===== config.mk =====
export PLATFORM = ihp-sg13g2
export DESIGN_NAME = sync_point_ctrl
export DESIGN_NICKNAME = d
export VERILOG_FILES = /design/src/rtl/is_pkg.sv /design/src/rtl/sync_point_ctrl_input_tracker.sv /design/src/rtl/sync_point_ctrl.sv
export SDC_FILE = /design/constraint.sdc
export NUM_CORES = 1
export LEC_CHECK = 0
export ABC_AREA = 1
export BUFFER_PORTS_ARGS = -buffer_cell sg13g2_buf_1
export CAP_MARGIN = 20
export CORE_MARGIN = 18
export CORE_UTILIZATION = 55
export DETAILED_ROUTE_END_ITERATION = 16
export MAX_ROUTING_LAYER = Metal4
export PLACE_DENSITY_LB_ADDON = 0.1
export SYNTH_ARGS = -nofsm -noshare
export SYNTH_HDL_FRONTEND = slang
export SYNTH_HIERARCHICAL = 1
export SYNTH_SLANG_ARGS = --single-unit

===== constraint.sdc =====
create_clock -name clk -period 4.8 [get_ports clk]
set_input_delay 0.48 -clock clk [delete_from_list [all_inputs] [get_ports clk]]
set_output_delay 0.48 -clock clk [all_outputs]
set_load 0.01 [all_outputs]

===== src/rtl/is_pkg.sv =====
// Shared types and constants for the interactive-score fabric: point states
// and the default global_clock width used by point and interval blocks.
package is_pkg;

    localparam int unsigned IS_WIDTH = 32;

    typedef enum logic [6:0] {
        ST_IDLE    = 7'b0000001,
        ST_WAIT_IN = 7'b0000010,
        ST_ARMED   = 7'b0000100,
        ST_FIRE    = 7'b0001000,
        ST_DONE    = 7'b0010000,
        ST_SKIPPED = 7'b0100000,
        ST_KILLED  = 7'b1000000
    } point_state_t;

endpackage


===== src/rtl/sync_point_ctrl_input_tracker.sv =====
// One incoming-interval slot: sticky min/fin/skp/kil flags and their
// next-value view (sticky OR same-cycle accepted pulse).
module point_input_tracker (
    input  logic clk,
    input  logic rst,
    input  logic clear_i,
    input  logic en_i,
    input  logic min_i,
    input  logic fin_i,
    input  logic skp_i,
    input  logic kil_i,
    output logic min_nv_o,
    output logic fin_nv_o,
    output logic skp_nv_o,
    output logic kil_nv_o
);

    logic [3:0] flags_q;
    logic [3:0] flags_d;
    logic [3:0] pulse_s;

    assign pulse_s = en_i ? {kil_i, skp_i, fin_i, min_i} : 4'b0000;

    // Sticky flag update: clear wins over any accepted pulse.
    always_comb begin
        flags_d = flags_q;
        if (clear_i) begin
            flags_d = 4'b0000;
        end else begin
            flags_d = flags_q | pulse_s;
        end
    end

    // Sticky flag register.
    always_ff @(posedge clk or posedge rst) begin
        if (rst) begin
            flags_q <= 4'b0000;
        end else begin
            flags_q <= flags_d;
        end
    end

    assign min_nv_o = flags_q[0] | pulse_s[0];
    assign fin_nv_o = flags_q[1] | pulse_s[1];
    assign skp_nv_o = flags_q[2] | pulse_s[2];
    assign kil_nv_o = flags_q[3] | pulse_s[3];

endmodule


===== src/rtl/sync_point_ctrl.sv =====
// Temporal point controller: merges incoming interval status into a
// fire / skip / kill decision and drives the outgoing intervals.
module sync_point_ctrl
    import is_pkg::*;
#(
    parameter int unsigned N_IN  = 4,
    parameter int unsigned N_OUT = 4,
    parameter int unsigned WIDTH = IS_WIDTH
) (
    input  logic             clk,
    input  logic             rst,
    input  logic             arm,
    input  logic             clear,
    input  logic             go,
    input  logic             interactive,
    input  logic             user_event,
    input  logic [N_IN-1:0]  in_mask,
    input  logic [N_OUT-1:0] out_mask,
    input  logic [N_IN-1:0]  in_min_elapsed,
    input  logic [N_IN-1:0]  in_finished,
    input  logic [N_IN-1:0]  in_skip,
    input  logic [N_IN-1:0]  in_kill,
    input  logic [WIDTH-1:0] global_clock,
    output logic [N_OUT-1:0] start_out,
    output logic [N_OUT-1:0] skip_out,
    output logic [N_OUT-1:0] kill_out,
    output logic [N_IN-1:0]  ext_e_out,
    output logic             fired,
    output logic [WIDTH-1:0] fire_time,
    output logic             busy
);

    point_state_t     state_q, state_d;
    logic [N_IN-1:0]  in_mask_q, in_mask_d;
    logic [N_OUT-1:0] out_mask_q, out_mask_d;
    logic             interactive_q, interactive_d;
    logic             fired_q, fired_d;
    logic [WIDTH-1:0] fire_time_q, fire_time_d;

    logic             accept_s;
    logic             clear_eff_s;
    logic             start_arm_s;
    logic             trk_clear_s;
    logic [N_IN-1:0]  min_nv_s, fin_nv_s, skp_nv_s, kil_nv_s;
    logic             resolved_s, ready_s, live_s, any_kil_s, all_skp_s, src_s;
    logic [N_IN-1:0]  ext_e_s;

    assign accept_s    = (state_q == ST_WAIT_IN) || (state_q == ST_ARMED);
    assign clear_eff_s = clear && (state_q != ST_IDLE);
    assign start_arm_s = arm && (state_q == ST_IDLE);
    // Sticky flags are wiped on clear and again on arm so each run starts fresh.
    assign trk_clear_s = clear_eff_s || start_arm_s;

    generate
        for (genvar gi = 0; gi < N_IN; gi++) begin : g_trk
            point_input_tracker u_trk (
                .clk      (clk),
                .rst      (rst),
                .clear_i  (trk_clear_s),
                .en_i     (accept_s && in_mask_q[gi]),
                .min_i    (in_min_elapsed[gi]),
                .fin_i    (in_finished[gi]),
                .skp_i    (in_skip[gi]),
                .kil_i    (in_kill[gi]),
                .min_nv_o (min_nv_s[gi]),
                .fin_nv_o (fin_nv_s[gi]),
                .skp_nv_o (skp_nv_s[gi]),
                .kil_nv_o (kil_nv_s[gi])
            );
        end
    endgenerate

    // Unused slots count as satisfied for the AND terms and never as live.
    assign resolved_s = &(~in_mask_q | fin_nv_s | skp_nv_s);
    assign ready_s    = &(~in_mask_q | min_nv_s | fin_nv_s | skp_nv_s);
    assign live_s     = |(in_mask_q & ~skp_nv_s);
    assign any_kil_s  = |(in_mask_q & kil_nv_s);
    assign all_skp_s  = (|in_mask_q) && (&(~in_mask_q | skp_nv_s));
    assign src_s      = ~(|in_mask_q);

    // Next-state decision and the combinational external_e return path.
    always_comb begin
        state_d = state_q;
        ext_e_s = {N_IN{1'b0}};
        if (clear_eff_s) begin
            state_d = ST_IDLE;
        end else begin
            case (state_q)
                ST_IDLE: begin
                    if (arm) begin
                        state_d = ST_WAIT_IN;
                    end else begin
                        state_d = ST_IDLE;
                    end
                end
                ST_WAIT_IN: begin
                    if (any_kil_s) begin
                        state_d = ST_KILLED;
                    end else if (all_skp_s) begin
                        state_d = ST_SKIPPED;
                    end else if (src_s) begin
                        state_d = go ? ST_FIRE : ST_WAIT_IN;
                    end else if (!interactive_q && resolved_s && live_s) begin
                        state_d = ST_FIRE;
                    end else if (interactive_q && ready_s && live_s) begin
                        state_d = ST_ARMED;
                    end else begin
                        state_d = ST_WAIT_IN;
                    end
                end
                ST_ARMED: begin
                    if (any_kil_s) begin
                        state_d = ST_KILLED;
                    end else if (all_skp_s) begin
                        state_d = ST_SKIPPED;
                    end else if (user_event) begin
                        ext_e_s = in_mask_q;
                        state_d = ST_FIRE;
                    end else if (resolved_s) begin
                        state_d = ST_FIRE;
                    end else begin
                        state_d = ST_ARMED;
                    end
                end
                ST_FIRE:    state_d = ST_DONE;
                ST_DONE:    state_d = ST_DONE;
                ST_SKIPPED: state_d = ST_SKIPPED;
                ST_KILLED:  state_d = ST_KILLED;
                default:    state_d = ST_IDLE;
            endcase
        end
    end

    // Latched configuration and fire record.
    always_comb begin
        in_mask_d     = in_mask_q;
        out_mask_d    = out_mask_q;
        interactive_d = interactive_q;
        fired_d       = fired_q;
        fire_time_d   = fire_time_q;
        if (clear_eff_s) begin
            in_mask_d     = {N_IN{1'b0}};
            out_mask_d    = {N_OUT{1'b0}};
            interactive_d = 1'b0;
            fired_d       = 1'b0;
            fire_time_d   = {WIDTH{1'b0}};
        end else if (start_arm_s) begin
            in_mask_d     = in_mask;
            out_mask_d    = out_mask;
            interactive_d = interactive;
        end else if (state_q == ST_FIRE) begin
            fired_d     = 1'b1;
            fire_time_d = global_clock;
        end else begin
            fired_d = fired_q;
        end
    end

    // State and configuration registers.
    always_ff @(posedge clk or posedge rst) begin
        if (rst) begin
            state_q       <= ST_IDLE;
            in_mask_q     <= {N_IN{1'b0}};
            out_mask_q    <= {N_OUT{1'b0}};
            interactive_q <= 1'b0;
            fired_q       <= 1'b0;
            fire_time_q   <= {WIDTH{1'b0}};
        end else begin
            state_q       <= state_d;
            in_mask_q     <= in_mask_d;
            out_mask_q    <= out_mask_d;
            interactive_q <= interactive_d;
            fired_q       <= fired_d;
            fire_time_q   <= fire_time_d;
        end
    end

    // Level outputs decode the registered state so reset drops them at once.
    assign start_out = (state_q == ST_FIRE)    ? out_mask_q : {N_OUT{1'b0}};
    assign skip_out  = (state_q == ST_SKIPPED) ? out_mask_q : {N_OUT{1'b0}};
    assign kill_out  = (state_q == ST_KILLED)  ? out_mask_q : {N_OUT{1'b0}};
    assign ext_e_out = ext_e_s;
    assign fired     = fired_q;
    assign fire_time = fire_time_q;
    assign busy      = (state_q == ST_WAIT_IN) || (state_q == ST_ARMED);

endmodule

==> results of run 1 <==
-- synthesized netlist by cell type, drive strengths merged --
master and count:
dfrbpq 65, nand2 106, nand3 8, nand2b 6, nor2 43, nor2b 2
nand4 1, nand3b 4, buf 6, nor3 5, o21ai 45, a21oi 22
inv 86
-- per-stage QoR --
step           instance area [um2]  utilization, %  cells  power, mW
2_1_floorplan                 6055               -    399      1.081
3_5_place_dp                  6864           64.27    524      1.154
4_1_cts                       7337           68.71    556      1.574
6_report                      7337           68.71    556      1.565
5_1_grt                       7337           68.71    556      1.646
3_3_place_gp                  6864           64.27    524      1.151
-- how the worst min path moves through the flow --
stage | from | endpoint | slack, ns | cells past startpoint
6_report | fire_time[8] | fire_time[8] | 0.28 | 2
5_1_grt | out_mask[2] | out_mask_q[2] | 0.29 | 3
4_1_cts | fire_time[8] | fire_time[8] | 0.29 | 2
3_5_place_dp | fire_time[9] | fire_time[9] | 0.28 | 2
3_3_place_gp | fire_time[28] | fire_time[28] | 0.28 | 2
2_1_floorplan | g_trk[0].u_trk/flags_q[0] | g_trk[0].u_trk/flags_q[0] | 0.29 | 2
-- placed cells by master (no fill, tap or decap) --
cell type,instances
nand2_1,54
nand2_2,52
inv_4,1
nor2_2,6
nand2b_1,6
a21oi_1,6
inv_1,99
buf_4,1
nand3b_1,4
inv_8,1
nor2_1,37
a21oi_2,16
buf_1,131
nor2b_2,1
nand3_1,8
dfrbpq_1,65
nor2b_1,1
nand4_1,1
o21ai_1,45
buf_8,16
nor3_1,5
-- routing by layer --
layer	part of all wire [%]	wire (um)
Metal5	0	0
Metal4	0.78	91
Metal3	47	5428
Metal2	53	6142
-- cell type report --
| cell class | instances | area share, % |
|---|---|---|
| clock buffer | 17 | 5.341 |
| multi-input combinational | 242 | 30.56 |
| sequential | 65 | 43.40 |
| inverter | 86 | 6.627 |
| clock inverter | 15 | 1.113 |
| timing repair buffer | 131 | 12.96 |
-- power by group through the flow --
| stage | sequential (mW) | clock (mW) | combinational (mW) |
|---|---|---|---|
| after floorplan | 0.850 | 0 | 0.231 |
| after global placement | 0.851 | 0 | 0.300 |
| after detailed placement | 0.853 | 0 | 0.302 |
| after CTS | 0.845 | 0.426 | 0.303 |
| after global routing | 0.849 | 0.451 | 0.345 |
| final | 0.845 | 0.419 | 0.301 |
-- registers in the layout, summed over array words and instances, names as in the netlist --
| signal | count |
|---|---|
| in_mask_q | 4 |
| state_q | 7 |
| interactive_q | 1 |
| fire_time | 32 |
| g_trk.u_trk/flags_q | 16 |
| out_mask_q | 4 |
| fired | 1 |
-- worst max-delay path: cells and delay by family, from the launching register on --
family | cells | cell delay, ns
flops | 1 | 0.20
simple gates | 14 | 1.26
buf+inv | 5 | 0.37
-- cells by family after synthesis --
family	synth area share, %
buffers and inverters	10.37
AO/OA/AOI/OAI	11.48
flip-flops	52.59
AND/OR/NAND/NOR	25.56
==> metrics.csv, run 1 <==
stage,metric,value,unit
yosys,synth.distinct_cells,19,
routing,wl,11.66,mm
worst_setup_path,critPathLaunch,state_q[6],
grt,antenna_found_initial,0,
final_layout,nets,606,
final_layout,regArea,0.003184,mm2
placement,place_ws,2.521,ns
final_layout,diodes,0,
worst_setup_path,regToRegEndpoint,state_q[5],
routing,wl_per_cell,20.98,um
final_layout,drive_above_1_share,16.91,%
yosys,ys_seq_area_share,52.59,%
power_and_ir_drop,comb_power_share,19.2,%
power_and_ir_drop,p_int,1.174,mW
yosys,synth_area_leaders,"dfrbpq_1 (53%), nand2_2 (9.3%), inv_1 (7.6%), o21ai_1 (6.7%), nand2_1 (6.5%)",
power_and_ir_drop,p_clk_share,26.8,%
worst_setup_path,worst_ep_required_time,4.32,ns
clock_network,cts_tree,done,
clock_network,cts_resized,0,
clock_network,hold_buffers,0,
worst_setup_path,end_kind,output pin,
die,rows,27,
grt,grt_use_total,11.71,%
worst_setup_path,max_stage_delay,0.22,ns
die,coreArea,0.01068,mm2
worst_setup_path,ff2ff_path_depth,17,
final_layout,areaGrowthSynthToFinish,21.19,%
worst_setup_path,crit_top_cell,nand2_1,
yosys,yosysTopAreaCell,dfrbpq_1,
status,status,"finished, violations left",
clock_network,clockRootBuffer,buf_4,
worst_setup_path,crit_chain,nor2_2 > nand2_2 > inv_1 > nand3b_1 > nand2_1 > inv_1 > nor2_1 > nand2_2 > nand2_1 > inv_1 > nand2_1 > nand2_1 > nor2_1 > nand2_1 > inv_1 > nor2_1 > nand2_2 > nor3_1 > buf_1,
worst_setup_path,cp.arrival,2.18,ns
die,die-area,0.01986,mm2
sta,setup_tns,0,ns
sta,fmax,376.4,MHz
power_and_ir_drop,leakage,244.8,nW
power_and_ir_drop,ir_worst_vdd,4.952,mV
sta,fin_ws,2.143,ns
sta,finalHoldViolCount,0,
routing,vias,2847,
run,maxCapViolCount,0,
worst_setup_path,critical_path_class,reg -> out,
worst_setup_path,worstSetupEndpoint,ext_e_out[1],
power_and_ir_drop,p_sw_share,24.96,%
routing,drc,0,
sta,fin_hold_ws,0.2849,ns
yosys,synth_cells,399,
final_layout,nFillCells,550,
worst_setup_path,regToRegSetupSlack,2.90,ns
clock_network,clock-sinks,65,
grt,global_route.usage.metal3,13.96,%
sta,rsz0062_at_grt,no,
die,ios,113,
grt,grt-ovfl-total,0,
placement,dp_hpwl,9.503,mm
yosys,yosys_warnings,7,
status,violations,max-fanout violations,
sta,tightest_slew,0.2638,ns
yosys,synth_area_per_cell,15.17,um2
sta,period_minus_slack,2.657,ns
clock_network,cts_setup_buffers,0,
clock_network,worstSkewPairLatency,0.33,ns
die,dieHeight,140.9,um
grt,use_metal2,20.46,%
grt,grt_pass1_wl,18.81,mm
placement,place.gp.congestion,0.6913,
sta,setup_viol_count_final,0,
sta,relSlewSlack,89.48,%
sta,skew,0.003569,ns
clock_network,clock_path_buffers,2,
power_and_ir_drop,p_switching,0.3907,mW
grt,top_usage_layer,Metal2,
grt,metal4_usage,0,%
grt,grt_max_degree,17,
grt,grt_pass1_vias,3063,
routing,ant_nets,0,
worst_setup_path,critPathMaxFanout,4,
die,die_w,140.9,um
yosys,synth-seq-cells,65,
routing,drt_iter0_markers,122,
yosys,synth_top_area_share,52.59,%
worst_setup_path,cp_slowest_cell,nor2_1,
power_and_ir_drop,p_per_area,213.3,mW/mm2
clock_network,cts_buffers,17,
clock_network,clk_pin_slew_worst_paths,0.03,ns
die,initial_utilization,56.69,%
power_and_ir_drop,pwr-share-seq,54.0,%
final_layout,multi_input_area,0.002243,mm2
sta,period_share,55.35,%
sta,drv_fanout,1,
yosys,synthesis.nets,462,
routing,vias_per_cell,5.121,
sta,slew_viol_final,0,
clock_network,cts.htree.levels,4,
worst_hold_path,hold_class,reg -> reg,
worst_setup_path,startpoint_type,register,
placement,io_buffers,112,
routing,drt-pass1-iter-count,4,
yosys,synthesis.area,0.006055,mm2
worst_setup_path,r2r-start,state_q[6],
die,n_tap_cell,0,
Note: power is estimated with default switching activity, not from simulation.
==> inputs of run 2 (changes only) <==
--- a/config.mk
+++ b/config.mk
@@ -9,7 +9,7 @@
 export BUFFER_PORTS_ARGS = -buffer_cell sg13g2_buf_1
 export CAP_MARGIN = 20
 export CORE_MARGIN = 18
-export CORE_UTILIZATION = 55
+export CORE_UTILIZATION = 47
 export DETAILED_ROUTE_END_ITERATION = 16
 export MAX_ROUTING_LAYER = Metal4
 export PLACE_DENSITY_LB_ADDON = 0.1
==> constraint.sdc (replaced) <==
create_clock -name clk -period 2.23 [get_ports clk]
set_input_delay 0.223 -clock clk [delete_from_list [all_inputs] [get_ports clk]]
set_output_delay 0.223 -clock clk [all_outputs]
set_load 0.01 [all_outputs]
==> run 2 against run 1 <==
- the run still ends with max-fanout violations unresolved
- clock power up 120%
- critical path type unchanged
- combinational power up 130%
- wire length up 2.9%
- critical endpoint unchanged
- worst setup slack worse by 2.0 ns
- global-route usage down 1.2 points
- power up 120%
- count of clock-buffer cells in the layout unchanged
- register-to-register slack worse by 2.3 ns
- design area up 2.0%
- flip-flop and latch count unchanged
- final cell count up 2.3%
==> metrics.csv, run 2 (same netlist as run 1, synthesis figures left out) <==
stage,metric,value,unit,change
status,status,"finished, violations left",,
status,violations,max-fanout violations,,
die,initial_utilization,48.97,%,-7.7 points
run,maxCapViolCount,0,,unchanged
power_and_ir_drop,leakage,341.6,nW,+40%
clock_network,clk_pin_slew_worst_paths,0.03,ns,about the same
worst_setup_path,startpoint_type,register,,
sta,tightest_slew,0.2496,ns,-0.01427 ns
die,rows,29,,+7.4%
routing,wl_metal3,5.391,mm,-0.68%
final_layout,utilization,60.53,%,-8.2 points
routing,ant_nets,0,,unchanged
worst_setup_path,cp.arrival,1.85,ns,-0.33 ns
routing,wl,12.01,mm,+2.9%
sta,fin_hold_ws,0.04186,ns,-0.2430 ns
worst_hold_path,hold_class,in -> reg,,
power_and_ir_drop,p_sw_share,25.39,%,+0.43 points
routing,drt-pass1-iter-count,4,,unchanged
die,die_w,149.5,um,+6.1%
sta,drv_fanout,1,,unchanged
placement,place_area,0.006884,mm2,+0.29%
placement,dp.cells,526,,+0.38%
die,n_tap_cell,0,,unchanged
power_and_ir_drop,p_switching,0.8668,mW,+120%
final_layout,diodes,0,,unchanged
worst_setup_path,worst_ep_required_time,2.01,ns,-2.31 ns
routing,route.metal4.wl,94,um,+3.3%
die,die-area,0.02235,mm2,+13%
final_layout,largest_reg_flops,32,,unchanged
routing,vias,2834,,-0.46%
clock_network,clockRootBuffer,buf_4,,
clock_network,clock-sinks,65,,unchanged
final_layout,areaGrowthSynthToFinish,23.61,%,
power_and_ir_drop,p_int,2.547,mW,+120%
die,dieHeight,149.5,um,+6.1%
sta,finalHoldViolCount,0,,unchanged
clock_network,cts_buffers,17,,unchanged
final_layout,multi_input_area,0.002275,mm2,+1.5%
power_and_ir_drop,p_clk_share,26.5,%,-0.3 points
routing,drt_iter0_markers,138,,+13%
final_layout,drive_above_1_share,19.68,%,+2.8 points
final_layout,final_area,0.007484,mm2,+2.0%
sta,slew_viol_final,0,,unchanged
clock_network,cts_tree,done,,
power_and_ir_drop,comb_power_share,20.2,%,+1.0 points
routing,drc,0,,unchanged
routing,wl_per_cell,21.10,um,+0.58%
power_and_ir_drop,pwr-share-seq,53.3,%,-0.7 points
routing,metal2Wirelength,6.519,mm,+6.1%
grt,grt-ovfl-total,0,,unchanged
sta,skew,0.01231,ns,+0.008737 ns
sta,relSlewSlack,90.05,%,+0.57 points
grt,antenna_found_initial,0,,unchanged
placement,place.gp.congestion,0.6424,,-7.1%
final_layout,regArea,0.003186,mm2,about the same
placement,io_buffers,112,,unchanged
sta,period_minus_slack,2.076,ns,
die,coreArea,0.01237,mm2,+16%
grt,grt_use_total,10.52,%,-1.2 points
grt,grt_pass1_vias,3080,,+0.56%
power_and_ir_drop,p_per_area,456.2,mW/mm2,+110%
worst_setup_path,critical_path_class,reg -> out,,
routing,vias_per_cell,4.981,,-2.7%
clock_network,worstSkewPairLatency,0.34,ns,about the same
sta,period_share,93.08,%,
sta,fmax,481.8,MHz,
power_and_ir_drop,ir_worst_vdd,4.895,mV,-1.2%
sta,setup_viol_count_final,0,,unchanged
worst_setup_path,critPathMaxFanout,7,,+3
grt,grt_pass1_wl,18.76,mm,-0.30%
final_layout,nets,619,,+2.1%
worst_setup_path,end_kind,output pin,,
die,ios,113,,unchanged
clock_network,clock_path_buffers,2,,unchanged
grt,grt_max_degree,17,,unchanged
clock_network,cts.htree.levels,4,,unchanged
final_layout,final_common_cell,buf_1,,
final_layout,layout_common_cells,"buf_1 (137), inv_1 (98), dfrbpq_1 (64), nand2_2 (55), nand2_1 (51)",,
final_layout,finalNonFillerCells,569,,+2.3%
sta,setup_tns,0,ns,unchanged
placement,dp_hpwl,9.665,mm,+1.7%
final_layout,nFillCells,676,,+23%
==> run 2: worst paths after layout <==
check,endpoint,slack (ns),cells after the start,start
max in group asynchronous,fire_time[4],1.40,5,rst
hold reg to reg,fire_time[12],0.29,2,fire_time[12]
setup reg to reg,state_q[1],0.57,20,state_q[6]
hold / removal,out_mask_q[1],0.04,3,out_mask[1]
min in group asynchronous,g_trk[0].u_trk/flags_q[3],0.25,2,rst
setup / recovery,ext_e_out[1],0.15,16,state_q[6]
==> run 2: critical path, cell delays in order, from the launching register on <==
cell and delay (ns):
dfrbpq_1 0.19, nor2_2 0.07, nand2_2 0.08, inv_1 0.06, nand3b_1 0.17, nand2_2 0.09, inv_4 0.06, nor2_2 0.07
buf_1 0.13, nand2_2 0.07, nand2_1 0.04, inv_1 0.03, o21ai_1 0.11, nor2_2 0.09, nand2_2 0.09, nor3_1 0.06
buf_1 0.10
==> run 2: stage by stage <==
stage	total power, mW	setup WS [ns]
2_1_floorplan	2.328	0.5448
3_3_place_gp	2.490	0.2791
3_5_place_dp	2.494	0.2067
4_1_cts	3.414	0.02025
5_1_grt	3.594	-0.03598
6_report	3.414	0.1543
==> run 2: cell type report <==
class	instances	share of cell area, %
clock inverter	15	1.091
timing repair buffer	144	14.13
clock buffer	17	5.236
multi-input combinational	242	30.40
sequential	65	42.57
inverter	86	6.570
==> run 2: power groups by stage <==
| stage | registers (mW) | clock network, mW | logic, mW |
|---|---|---|---|
| 2_1_floorplan | 1.83 | 0 | 0.497 |
| 3_3_place_gp | 1.83 | 0 | 0.656 |
| 6_report | 1.82 | 0.906 | 0.690 |
| 5_1_grt | 1.83 | 0.979 | 0.788 |
| 4_1_cts | 1.82 | 0.926 | 0.670 |
| 3_5_place_dp | 1.84 | 0 | 0.658 |
==> run 2: metal layers <==
layer | track usage [%] | part of all wire, %
Metal3 | 12.37 | 45
Metal5 | - | 0
Metal2 | 18.63 | 54
Metal4 | 0 | 0.78
==> run 2: what timing repair did <==
action | CTS | global route
endpoints found under the setup margin | 4 | 4
setup buffers | 4 | 7
resized for setup | 5 | 9
hold buffers | 0 | 0
pin swaps | 4 | 3
endpoints found under the hold margin | 0 | 0
